===== config.mk =====
export PLATFORM = ihp-sg13g2
export DESIGN_NAME = hex5_display_arbiter_flat
export DESIGN_NICKNAME = d
export VERILOG_FILES = /design/src/rtl/hex5_display_arbiter_if.sv /design/src/rtl/hex5_display_arbiter.sv /design/src/flat_wrapper.sv
export SDC_FILE = /design/constraint.sdc
export NUM_CORES = 1
export LEC_CHECK = 0
export ABC_AREA = 1
export BUFFER_PORTS_ARGS = -buffer_cell sg13g2_buf_2
export CAP_MARGIN = 40
export CORE_ASPECT_RATIO = 1.75
export CORE_MARGIN = 24
export CORE_UTILIZATION = 50
export DETAILED_ROUTE_END_ITERATION = 6
export PLACE_DENSITY = 0.86
export SLEW_MARGIN = 20
export SYNTH_ARGS = -nofsm -noshare
export SYNTH_HDL_FRONTEND = slang
export SYNTH_SLANG_ARGS = --single-unit

===== constraint.sdc =====
create_clock -name CLOCK_50 -period 2 [get_ports CLOCK_50]
set_input_delay 0.4 -clock CLOCK_50 [delete_from_list [all_inputs] [get_ports CLOCK_50]]
set_output_delay 0.4 -clock CLOCK_50 [all_outputs]
set_load 0.05 [all_outputs]

===== src/rtl/hex5_display_arbiter_if.sv =====
// Requester/display bundle between the per-function lab blocks and the HEX5 arbiter.
// Latency: none, wires only.
// Backpressure: none, requesters hold req until they see their grant bit.
interface hex5_display_arbiter_if #(
    parameter int NREQ = 4
);
    logic [NREQ-1:0]   req;
    logic [4*NREQ-1:0] digit;
    logic [NREQ-1:0]   grant;
    logic              busy;
    logic [6:0]        HEX5;
    logic [NREQ-1:0]   LEDR;

    // Requester side: drives requests and digits, watches grants and the display.
    modport master (
        output req, digit,
        input  grant, busy, HEX5, LEDR
    );

    // Arbiter side.
    modport slave (
        input  req, digit,
        output grant, busy, HEX5, LEDR
    );
endinterface


===== src/rtl/hex5_display_arbiter.sv =====
// Round-robin owner of HEX5/LEDR: one requester at a time, digit latched and decoded for HOLD_CYCLES.
// Latency: grant/HEX5 valid one edge after req is sampled; back-to-back grants are contiguous.
// Backpressure: losing requesters simply keep req high; req/digit are ignored while a grant is held.
module hex5_display_arbiter #(
    parameter int NREQ        = 4,
    parameter int HOLD_CYCLES = 25_000_000
) (
    input  logic                  CLOCK_50,
    input  logic                  reset,
    hex5_display_arbiter_if.slave bus
);
    localparam int PW = (NREQ > 1) ? $clog2(NREQ) : 1;
    localparam int CW = (HOLD_CYCLES > 1) ? $clog2(HOLD_CYCLES) : 1;
    localparam logic [CW-1:0] HOLD_LOAD = CW'(HOLD_CYCLES - 1);
    localparam logic [PW:0]   NREQ_W    = (PW+1)'(NREQ);
    localparam logic [6:0]    BLANK     = 7'b1111111;

    typedef enum logic {IDLE, SHOW} state_t;

    state_t          state_q;
    logic [PW-1:0]   ptr_q;
    logic [PW-1:0]   gidx_q;
    logic [CW-1:0]   cnt_q;
    logic [NREQ-1:0] grant_q;
    logic [6:0]      hex_q;

    logic [PW:0]     nxt_sum_d;
    logic [PW:0]     scan_d;
    logic [PW-1:0]   next_ptr_d;
    logic [PW-1:0]   base_d;
    logic [PW-1:0]   win_d;
    logic            found_d;
    logic [3:0]      sel_digit_d;
    logic [6:0]      glyph_d;
    logic [NREQ-1:0] grant_new_d;

    // Active-low hex glyphs, segment order {g,f,e,d,c,b,a}.
    function automatic logic [6:0] decode(input logic [3:0] d);
        logic [6:0] s;
        case (d)
            4'h0: s = 7'b1000000;
            4'h1: s = 7'b1111001;
            4'h2: s = 7'b0100100;
            4'h3: s = 7'b0110000;
            4'h4: s = 7'b0011001;
            4'h5: s = 7'b0010010;
            4'h6: s = 7'b0000010;
            4'h7: s = 7'b1111000;
            4'h8: s = 7'b0000000;
            4'h9: s = 7'b0010000;
            4'hA: s = 7'b0001000;
            4'hB: s = 7'b0000011;
            4'hC: s = 7'b1000110;
            4'hD: s = 7'b0100001;
            4'hE: s = 7'b0000110;
            default: s = 7'b0001110;
        endcase
        return s;
    endfunction

    // Pick the winner: scan from ptr (or from the slot after the current owner when a
    // hold is ending, so the pointer update and re-arbitration happen on the same edge).
    always_comb begin
        nxt_sum_d = {1'b0, gidx_q} + (PW+1)'(1);
        if (nxt_sum_d >= NREQ_W) nxt_sum_d = nxt_sum_d - NREQ_W;
        next_ptr_d = nxt_sum_d[PW-1:0];
        base_d     = (state_q == SHOW) ? next_ptr_d : ptr_q;
        found_d    = 1'b0;
        win_d      = base_d;
        scan_d     = '0;
        for (int off = 0; off < NREQ; off++) begin
            scan_d = {1'b0, base_d} + (PW+1)'(off);
            if (scan_d >= NREQ_W) scan_d = scan_d - NREQ_W;
            if (!found_d && bus.req[scan_d[PW-1:0]]) begin
                found_d = 1'b1;
                win_d   = scan_d[PW-1:0];
            end
        end
        sel_digit_d = bus.digit[4*win_d +: 4];
        glyph_d     = decode(sel_digit_d);
        grant_new_d = NREQ'(1) << win_d;
    end

    // IDLE/SHOW controller; grant, glyph, pointer and hold counter are all registered here.
    always_ff @(posedge CLOCK_50 or posedge reset) begin
        if (reset) begin
            state_q <= IDLE;
            ptr_q   <= '0;
            gidx_q  <= '0;
            cnt_q   <= '0;
            grant_q <= '0;
            hex_q   <= BLANK;
        end else begin
            case (state_q)
                IDLE: begin
                    if (found_d) begin
                        state_q <= SHOW;
                        grant_q <= grant_new_d;
                        gidx_q  <= win_d;
                        hex_q   <= glyph_d;
                        cnt_q   <= HOLD_LOAD;
                    end
                end
                SHOW: begin
                    if (cnt_q != '0) begin
                        cnt_q <= cnt_q - CW'(1);
                    end else begin
                        ptr_q <= next_ptr_d;
                        if (found_d) begin
                            grant_q <= grant_new_d;
                            gidx_q  <= win_d;
                            hex_q   <= glyph_d;
                            cnt_q   <= HOLD_LOAD;
                        end else begin
                            state_q <= IDLE;
                            grant_q <= '0;
                            hex_q   <= BLANK;
                        end
                    end
                end
                default: state_q <= IDLE;
            endcase
        end
    end

    assign bus.grant = grant_q;
    assign bus.LEDR  = grant_q;
    assign bus.busy  = |grant_q;
    assign bus.HEX5  = hex_q;
endmodule


===== src/flat_wrapper.sv =====
// flat-port wrapper written by rule: the top's interface ports become plain ports
module hex5_display_arbiter_flat 
#(
    parameter int NREQ        = 4,
    parameter int HOLD_CYCLES = 25_000_000
)
  (CLOCK_50, reset, bus_req, bus_digit, bus_grant, bus_busy, bus_HEX5, bus_LEDR);
  hex5_display_arbiter_if #(.NREQ(NREQ)) bus_i ();
  input  logic CLOCK_50;
  input  logic reset;
  input wire logic [$bits(bus_i.req)-1:0] bus_req;
  input wire logic [$bits(bus_i.digit)-1:0] bus_digit;
  output wire logic [$bits(bus_i.grant)-1:0] bus_grant;
  output wire logic [$bits(bus_i.busy)-1:0] bus_busy;
  output wire logic [$bits(bus_i.HEX5)-1:0] bus_HEX5;
  output wire logic [$bits(bus_i.LEDR)-1:0] bus_LEDR;
  assign bus_i.req = bus_req;
  assign bus_i.digit = bus_digit;
  assign bus_grant = bus_i.grant;
  assign bus_busy = bus_i.busy;
  assign bus_HEX5 = bus_i.HEX5;
  assign bus_LEDR = bus_i.LEDR;
  hex5_display_arbiter #(.NREQ(NREQ), .HOLD_CYCLES(HOLD_CYCLES)) u_core (.CLOCK_50(CLOCK_50), .reset(reset), .bus(bus_i));
endmodule

==> results.tsv, run 1 <==
metric	value	unit
min-delay-path-class	reg2reg	
multi_input_area	0.002656	mm2
taps	0	
syn_to_final_growth	49.45	%
crit_slowest_cell	dfrbpq_2	
cellLeakagePower	190.9	nW
dpl_cell_area	0.005804	mm2
switching_share	0.1988	
final_layout_size_suffix_gt1_frac	0.2929	
critPathLaunchType	flip-flop	
wirelength	13640	um
worst_slack	-0.3056	ns
path_clk_slew	0.05	ns
violations	setup timing	
metal2_length	7597	um
ant_nets	0	
grt_remaining_overflow	0	
cts.sinks	41	
syn-cell-area	0.004810	mm2
die_h	177.8	um
layout_commonest_cell	buf_1	
synthCells	387	
synth_top_area_frac	0.4176	
drv_slew	0	
path_class	reg2reg	
max_freq	433.7	MHz
power.total	0.001632	W
final_hold_viol_count	0	
ys.flop_type	dfrbpq_1	
port_buffers	37	
power_density	227.0	mW/mm2
die_w	122.1	um
rsz0062_at_grt	yes	
clockBufferDepth	2	
synth_cell_types	25	
syn_avg_cell_area	12.43	um2
seqPwrFrac	0.641	
grt_max_degree	9	
cp.required	2.11	ns
wl_per_cell	22.07	um
critical_path.top_delay_family	simple AND/OR/NAND/NOR gates	
skew	0.005470	ns
cpMostUsedCell	nand3_1	
cap_viol_max_count	0	
num_antenna_cells	0	
pre_cts_slack	-0.2996	ns
wl_metal4	1569	um
initial_utilization	0.5216	
p_sw	0.0003244	W
cp_slowest_stage_delay	0.21	ns
crit_fanout	6	
path_buf_inv	5	
clk_latency	0.23	ns
syn_nets	409	
status	finished, violations left	
register_area	0.002016	mm2
synth-seq-cells	41	
nNetsFinal	635	
dieArea	0.02171	mm2
p_comb_frac	0.134	
num_vias	3624	
peakVddDrop	0.004988	V
yosysSeqAreaShare	0.4176	
worstSetupEndpointType	flip-flop	
stdcell_area	0.007189	mm2
dp_hpwl	8393	um
yosys-top-cells-area	dfrbpq_1 (42%), nand2_1 (13%), o21ai_1 (7.7%), nor2_1 (7.7%), inv_1 (6.1%)	
grt_pass1_wl	19970	um
critical_path.cell_chain	nor2_1 -> inv_1 -> nand2_2 -> buf_1 -> inv_2 -> nand3_1 -> nand3_1 -> nand3_1 -> nor2b_1 -> nand3_1 -> buf_4 -> nand3_1 -> nand2_2 -> buf_8 -> nand3_1 -> nand2_2 -> nor2_2 -> nor2_2 -> nand2_2 -> nand2_2 -> nor2b_1 -> nand3_1 -> nand2_1	
drtPass1Iterations	5	
cts.htree.levels	3	
yosys_warnings	1	
p_int	0.001307	W
most-common-layout-cells	buf_1 (157), inv_1 (52), nand2_2 (52)	
antenna_found_initial	0	
clock-root-buffer	buf_4	
drc	0	
power_frac_clock	0.225	
fp-row-count	33	
period_needed	2.306	ns
cts_tree	built	
tightest_slew	0.2825	ns
crit_arrival	2.42	ns
drv_fanout	0	
period_share	1.153	
first_global_vias	3178	
hold_ws	0.3015	ns
numCtsBuffers	9	
coreArea	0.009221	mm2
synth_top_area_cell	dfrbpq_1	
setup_viol	41	
max_slew_margin	0.8873	
routabilityCongestion	0.5236	
drt-initial-drc-count	444	
grtUsageTotal	0.08247	
n_fill_cell	359	
wl_metal3	4471	um
ioPinCount	38	
cts_hold_buf	0	
viasPerCell	5.864	
cell usage after synthesis, types with 2 or more instances:
cell type  instances
nand2_2            9
inv_2              2
buf_2              2
o21ai_1           41
nand3b_1           2
nand3_1           32
nor2b_1           13
a21oi_1           10
nor3_1             3
inv_1             54
nor2_2            10
dfrbpq_1          41
a22oi_1           14
nor2_1            51
buf_1              6
xnor2_1            2
nand2_1           86
nor3_2             2
per-stage QoR:
stage | TNS [ns] | util | instances
finish | -8.040 | 0.7796 | 618
global route | -16.09 | 0.7796 | 618
CTS | -1.014 | 0.7397 | 603
detailed placement | -3.621 | 0.6295 | 506
global placement | -0.8928 | 0.6295 | 506
floorplan | -2.776 | - | 387
sequential cells by signal, summed over array words and instances, names as in the netlist:
register	count
u_core.state_q	1
u_core.bus.LEDR	4
u_core.ptr_q	2
u_core.bus.HEX5	7
u_core.cnt_q	25
u_core.gidx_q	2
area by class of cell:
type,count,area share
multi-input combinational,280,0.3695
sequential,41,0.2804
timing repair buffer,224,0.2759
inverter,57,0.05073
clock buffer,9,0.01817
clock inverter,7,0.005300
what timing repair did:
| item | in CTS | in global routing |
|---|---|---|
| resized for setup | 65 | 47 |
| pin swaps | 33 | 38 |
| endpoints found under the setup margin | 41 | 41 |
| endpoints found under the hold margin | 0 | 0 |
| setup buffers | 85 | 27 |
cell families after synthesis:
family / share of synthesized area
xor+xnor: 0.006036
mux: 0.003773
compound gates: 0.1308
flops: 0.4176
simple gates: 0.3595
buf+inv: 0.08224
metal layers:
| layer | GRT usage | vias up | share of wire |
|---|---|---|---|
| Metal5 | 0 | - | 0 |
| Metal1 | - | 1731 | - |
| Metal4 | 0.006664 | 0 | 0.12 |
| Metal3 | 0.09509 | 249 | 0.33 |
| Metal2 | 0.2448 | 1644 | 0.56 |
final timing paths:
path / slack (ns) / cells past startpoint / endpoint / startpoint
worst max register to register: -0.31 / 23 / u_core.bus.HEX5[0] / u_core.state_q
worst max-delay path: -0.31 / 23 / u_core.bus.HEX5[0] / u_core.state_q
worst min-delay path: 0.30 / 2 / u_core.bus.HEX5[3] / u_core.bus.HEX5[3]
worst min register to register: 0.30 / 2 / u_core.bus.HEX5[3] / u_core.bus.HEX5[3]
max in group asynchronous: 1.08 / 4 / u_core.cnt_q[2] / reset
min in group asynchronous: 0.46 / 2 / u_core.cnt_q[10] / reset
power by group through the flow:
stage / clock (W) / combinational (W) / sequential (W)
2_1_floorplan: 0 / 0.000100 / 0.00106
3_3_place_gp: 0 / 0.000165 / 0.00106
3_5_place_dp: 0 / 0.000170 / 0.00106
4_1_cts: 0.000369 / 0.000193 / 0.00105
5_1_grt: 0.000409 / 0.000238 / 0.00105
6_report: 0.000367 / 0.000219 / 0.00105
worst reg2reg max path: stages (launching register included):
cell      delay (ns)
dfrbpq_2        0.21
nor2_1          0.04
inv_1           0.05
nand2_2         0.10
buf_1           0.11
inv_2           0.05
nand3_1         0.13
nand3_1         0.09
nand3_1         0.13
nor2b_1         0.08
nand3_1         0.11
buf_4           0.12
nand3_1         0.07
nand2_2         0.11
buf_8           0.10
nand3_1         0.04
nand2_2         0.07
nor2_2          0.17
nor2_2          0.12
nand2_2         0.05
nand2_2         0.05
nor2b_1         0.08
nand3_1         0.08
nand2_1         0.04
Note: power is estimated with default switching activity, not from simulation.
==> inputs of run 2 (changes only) <==
ABC_AREA = unset   (was 1)
CORE_MARGIN = 30   (was 24)
CORE_UTILIZATION = 53   (was 50)
PLACE_DENSITY = 0.9   (was 0.86)
==> run 2 against run 1 <==
Against the previous run: critical endpoint is now u_core.cnt_q[9]; total power is 7.2% higher; clock-buffer cell count stayed put; routed wire length is 26% lower; via count is 26% lower; the run now ends clean; clock power hardly changed; largest power group unchanged.
==> results.tsv, run 2 <==
metric	value	unit
synth_top_area_cell	dfrbpq_1	
path_clk_slew	0.04	ns
hold_path_end	u_core.bus.HEX5[3]	
setup_viol	0	
die_h	186.6	um
grt_max_degree	9	
fp-row-count	33	
tightest_slew	0.3353	ns
final_layout_size_suffix_gt1_frac	0.1794	
viasPerCell	6.609	
cellLeakagePower	243.8	nW
cts.htree.levels	3	
register_area	0.002012	mm2
critPathLaunchType	flip-flop	
syn_nets	354	
yosys_warnings	1	
grt_remaining_overflow	0	
dieArea	0.02470	mm2
dp_hpwl	8146	um
yosys-top-cells-area	dfrbpq_1 (41%), o21ai_1 (7.5%), mux2_1 (5.6%), a22oi_1 (4.9%), inv_1 (3.8%)	
period_share	0.9290	
largest_reg_flops	25	
die_w	132.4	um
max_freq	538.2	MHz
cts_tree	built	
worstSetupStartpoint	u_core.cnt_q[7]	
skew	0.003974	ns
period_needed	1.858	ns
rsz0062_at_grt	no	
holdPathStages	2	
syn_avg_cell_area	14.62	um2
final_util	0.6149	
routabilityCongestion	0.4947	
cts_hold_buf	0	
drtPass1Iterations	4	
num_antenna_cells	0	
ys.flop_type	dfrbpq_1	
ant_nets	0	
drt-initial-drc-count	213	
clockBufferDepth	2	
r2r_slack	0.14	ns
wl_per_cell	24.84	um
yosysSeqAreaShare	0.4137	
crit_arrival	1.97	ns
antenna_found_initial	0	
layout_commonest_cell	buf_2	
first_global_vias	2431	
worst_hold_startpoint	u_core.bus.HEX5[3]	
drv_fanout	0	
rr_startpoint	u_core.cnt_q[7]	
synth_top_area_frac	0.4137	
fin_tns_setup	0	ns
drv_slew	0	
port_buffers	37	
worstSetupEndpointType	flip-flop	
synthTopCellsByCount	dfrbpq_1 (41), o21ai_1 (40), inv_1 (34)	
grtUsageTotal	0.05852	
synthCells	332	
top_register	u_core.cnt_q	
taps	0	
cap_viol_max_count	0	
n_fill_cell	479	
min-delay-path-class	reg2reg	
num_vias	2690	
status	completed	
grt_pass1_wl	16120	um
most-common-layout-cells	buf_2 (42), inv_1 (41), o21ai_1 (40)	
power_density	316.8	mW/mm2
syn-cell-area	0.004855	mm2
rr_endpoint	u_core.cnt_q[9]	
multi_input_area	0.002480	mm2
coreArea	0.008981	mm2
syn_to_final_growth	13.75	%
synth-seq-cells	41	
path_class	reg2reg	
wirelength	10110	um
clock-root-buffer	buf_4	
crit_fanout	8	
synth_cell_types	35	
cts.sinks	41	
ioPinCount	38	
numCtsBuffers	9	
max_slew_margin	0.8663	
nNetsFinal	424	
drc	0	
peakVddDrop	0.002564	V
initial_utilization	0.5406	
final_hold_viol_count	0	
rr_worst_depth	11	
synth.most_common_cell	dfrbpq_1	
clk_latency	0.23	ns
cp.required	2.11	ns
## run 2: worst max-delay path by stage
| stage | to | slack, ns | cells past startpoint |
|---|---|---|---|
| 3_5_place_dp | u_core.bus.HEX5[5] | 0.04 | 13 |
| 4_1_cts | u_core.bus.HEX5[5] | 0.04 | 12 |
| 2_1_floorplan | u_core.bus.HEX5[5] | 0.23 | 13 |
| 5_1_grt | u_core.bus.HEX5[4] | 0.002 | 12 |
| 3_3_place_gp | u_core.bus.HEX5[5] | 0.10 | 13 |
| 6_report | u_core.cnt_q[9] | 0.14 | 11 |
## run 2: final cells by class
type,instances,share of cell area
clock buffer,9,0.02365
inverter,35,0.03548
sequential,41,0.3643
multi-input combinational,238,0.4491
clock inverter,7,0.006899
timing repair buffer,77,0.1206
## run 2: cells by family after synthesis
| family | share of synthesized area |
|---|---|
| compound gates | 0.2095 |
| xor+xnor | 0.02392 |
| buf+inv | 0.07737 |
| flops | 0.4137 |
| mux | 0.05606 |
| simple gates | 0.2194 |
## run 2: worst max-delay path: stages (launching register included)
cell and delay, ns:
dfrbpq_1 0.22, nor4_1 0.19, nand4_1 0.25, nor4_2 0.20, nand2_2 0.14, or2_1 0.20, nand2_2 0.09, buf_2 0.15
buf_8 0.11, o21ai_1 0.06, a22oi_1 0.09, inv_1 0.04
## run 2: timing repair
| item | 4_1_cts | 5_1_grt |
|---|---|---|
| gates resized for setup | 0 | 8 |
| endpoints found under the setup margin | 0 | 7 |
| setup buffers | 0 | 1 |
## run 2: per-layer routing
layer / part of all wire / global-route usage / wire [um]
Metal2: 0.60 / 0.1835 / 6087
Metal3: 0.34 / 0.06585 / 3445
Metal5: 0 / 0 / 0
Metal4: 0.057 / 0.0007629 / 577
## run 2: power by group
group / switching, W / internal, W
clock: 0.000189 / 0.000176
combinational: 0.000122 / 0.000100
sequential: 0.0000374 / 0.00113
total: 0.000348 / 0.00140
## run 2: metrics by stage
step | total power (W) | cells | worst slack (ns) | hold slack [ns] | area (um2)
final | 0.001749 | 407 | 0.1419 | 0.3031 | 5523
after global routing | 0.001817 | 407 | 0.002106 | 0.3223 | 5523
after CTS | 0.001756 | 406 | 0.04444 | 0.3023 | 5499
after detailed placement | 0.001393 | 390 | 0.04425 | 0.2895 | 5331
after global placement | 0.001381 | 390 | 0.1020 | 0.2731 | 5331
after floorplan | 0.001324 | 332 | 0.2254 | 0.2623 | 4855
==> inputs of run 3 (changes only) <==
CORE_UTILIZATION = 55   (was 53)
clock period = 2.2 ns   (was 2 ns; I/O delays follow)
==> run 3 against run 2 <==
Against the previous run: register-to-register slack worse by 0.06 ns; die area is 2.2% lower; sequential share of layout area is 0.37 points higher; worst hold slack worse by 0.0022 ns; core utilization is 2.5 points higher; global-route usage is 0.10 points higher; clock skew is 0.00088 ns higher; non-clock buffer count is 3 lower; sequential power is 9% lower; first-iteration DRC count is 3.3% lower; via count is 0.67% lower; largest cell class unchanged; largest power group unchanged.
==> results.tsv, run 3 (synthesis results as in run 2) <==
metric	value	unit
max_slew_margin	0.8626	
pre_cts_slack	0.07591	ns
grt_max_degree	9	
fin_cells	404	
drv_slew	0	
power.total	0.001596	W
final_hold_viol_count	0	
syn_to_final_growth	12.41	%
cp.required	2.31	ns
num_vias	2672	
status	completed	
fp-row-count	32	
setup_viol	0	
top_layer_used	Metal4	
cts.htree.levels	3	
antenna_found_initial	0	
top_register	u_core.cnt_q	
cts_tree	built	
routabilityCongestion	0.4902	
crit_arrival	2.23	ns
clk_latency	0.23	ns
cts_hold_buf	0	
drv_fanout	0	
coreArea	0.008535	mm2
grt_remaining_overflow	0	
nNetsFinal	421	
period_share	0.9620	
cellLeakagePower	218.6	nW
wirelength	10360	um
grtUsageTotal	0.05955	
ant_nets	0	
tightest_slew	0.3445	ns
clockBufferDepth	2	
initial_utilization	0.5689	
taps	0	
period_needed	2.116	ns
crit_fanout	8	
final_util	0.6395	
path_class	reg2reg	
die_w	131.0	um
drt-initial-drc-count	206	
largest_reg_flops	25	
dieArea	0.02415	mm2
drc	0	
viasPerCell	6.614	
cts.sinks	41	
power_density	292.4	mW/mm2
die_h	184.3	um
cap_viol_max_count	0	
skew	0.004855	ns
wl_metal4	577	um
path_clk_slew	0.04	ns
peakVddDrop	0.002623	V
fin_tns_setup	0	ns
worstSetupEndpointType	flip-flop	
metal2_length	6102	um
ioPinCount	38	
dp_hpwl	8101	um
grt_pass1_wl	16070	um
num_antenna_cells	0	
port_buffers	37	
min-delay-path-class	reg2reg	
clock-root-buffer	buf_4	
max_freq	472.5	MHz
final_layout_size_suffix_gt1_frac	0.1584	
critPathLaunchType	flip-flop	
wl_metal3	3675	um
drtPass1Iterations	4	
wl_per_cell	25.63	um
worst_slack	0.08367	ns
dp.cells	385	
most-common-layout-cells	inv_1 (41), buf_2 (41), dfrbpq_1 (41)	
first_global_vias	2462	
numCtsBuffers	9	
==> run 3: changes by cell type in the layout (fill, tap and decap cells not counted), sizes merged <==
| cell | previous run | this run |
|---|---|---|
| buf | 86 | 83 |
==> run 3: per-stage QoR <==
step / cell area (um2) / hold slack, ns
after global routing: 5458 / 0.3251
after floorplan: 4855 / 0.2623
final: 5458 / 0.3009
after CTS: 5434 / 0.3003
after detailed placement: 5265 / 0.2864
after global placement: 5265 / 0.2766
==> run 3: final cells by class <==
| type | instances | area, um2 |
|---|---|---|
| Clock buffer | 9 | 130.6 |
| Clock inverter | 7 | 38.10 |
| Fill cell | 453 | 3077 |
| Timing Repair Buffer | 74 | 611.5 |
| Inverter | 35 | 196.0 |
| Multi-Input combinational cell | 238 | 2473 |
| Sequential cell | 41 | 2009 |
==> run 3: what timing repair did <==
| action | in CTS | in global routing |
|---|---|---|
| setup endpoints to repair | 0 | 3 |
| setup buffers | 0 | 3 |
| hold endpoints to repair | 0 | 0 |
| resized for setup | 0 | 1 |
==> run 3: per-layer routing <==
metal / GRT usage / vias to the layer above
Metal1: - / 1331
Metal2: 0.1762 / 1232
Metal3: 0.07230 / 109
Metal4: 0.003639 / 0
Metal5: 0 / -
==> run 3: final timing paths <==
path | start | endpoint | slack, ns | cells after the start
max | u_core.state_q | u_core.bus.HEX5[3] | 0.08 | 14
min | u_core.bus.HEX5[3] | u_core.bus.HEX5[3] | 0.30 | 2
max reg2reg | u_core.state_q | u_core.bus.HEX5[3] | 0.08 | 14
min reg2reg | u_core.bus.HEX5[3] | u_core.bus.HEX5[3] | 0.30 | 2
max in group asynchronous | reset | u_core.bus.HEX5[1] | 1.20 | 4
min in group asynchronous | reset | u_core.ptr_q[1] | 0.55 | 2
==> run 3: power breakdown <==
part / switching [W] / internal (W) / total [W]
Combinational: 0.000110 / 0.0000879 / 0.000198
Clock: 0.000183 / 0.000160 / 0.000343
Sequential: 0.0000324 / 0.00102 / 0.00105
==> run 3: critical path, cell delays in order, from the launching register on <==
cell and delay (ns):
dfrbpq_1 0.22, buf_2 0.14, buf_1 0.09, nand2b_1 0.05
nand3_1 0.09, a22oi_1 0.13, nand3_1 0.20, buf_2 0.16
buf_1 0.08, mux2_1 0.13, mux2_1 0.17, buf_2 0.16
mux2_1 0.18, mux2_1 0.12, o21ai_1 0.07
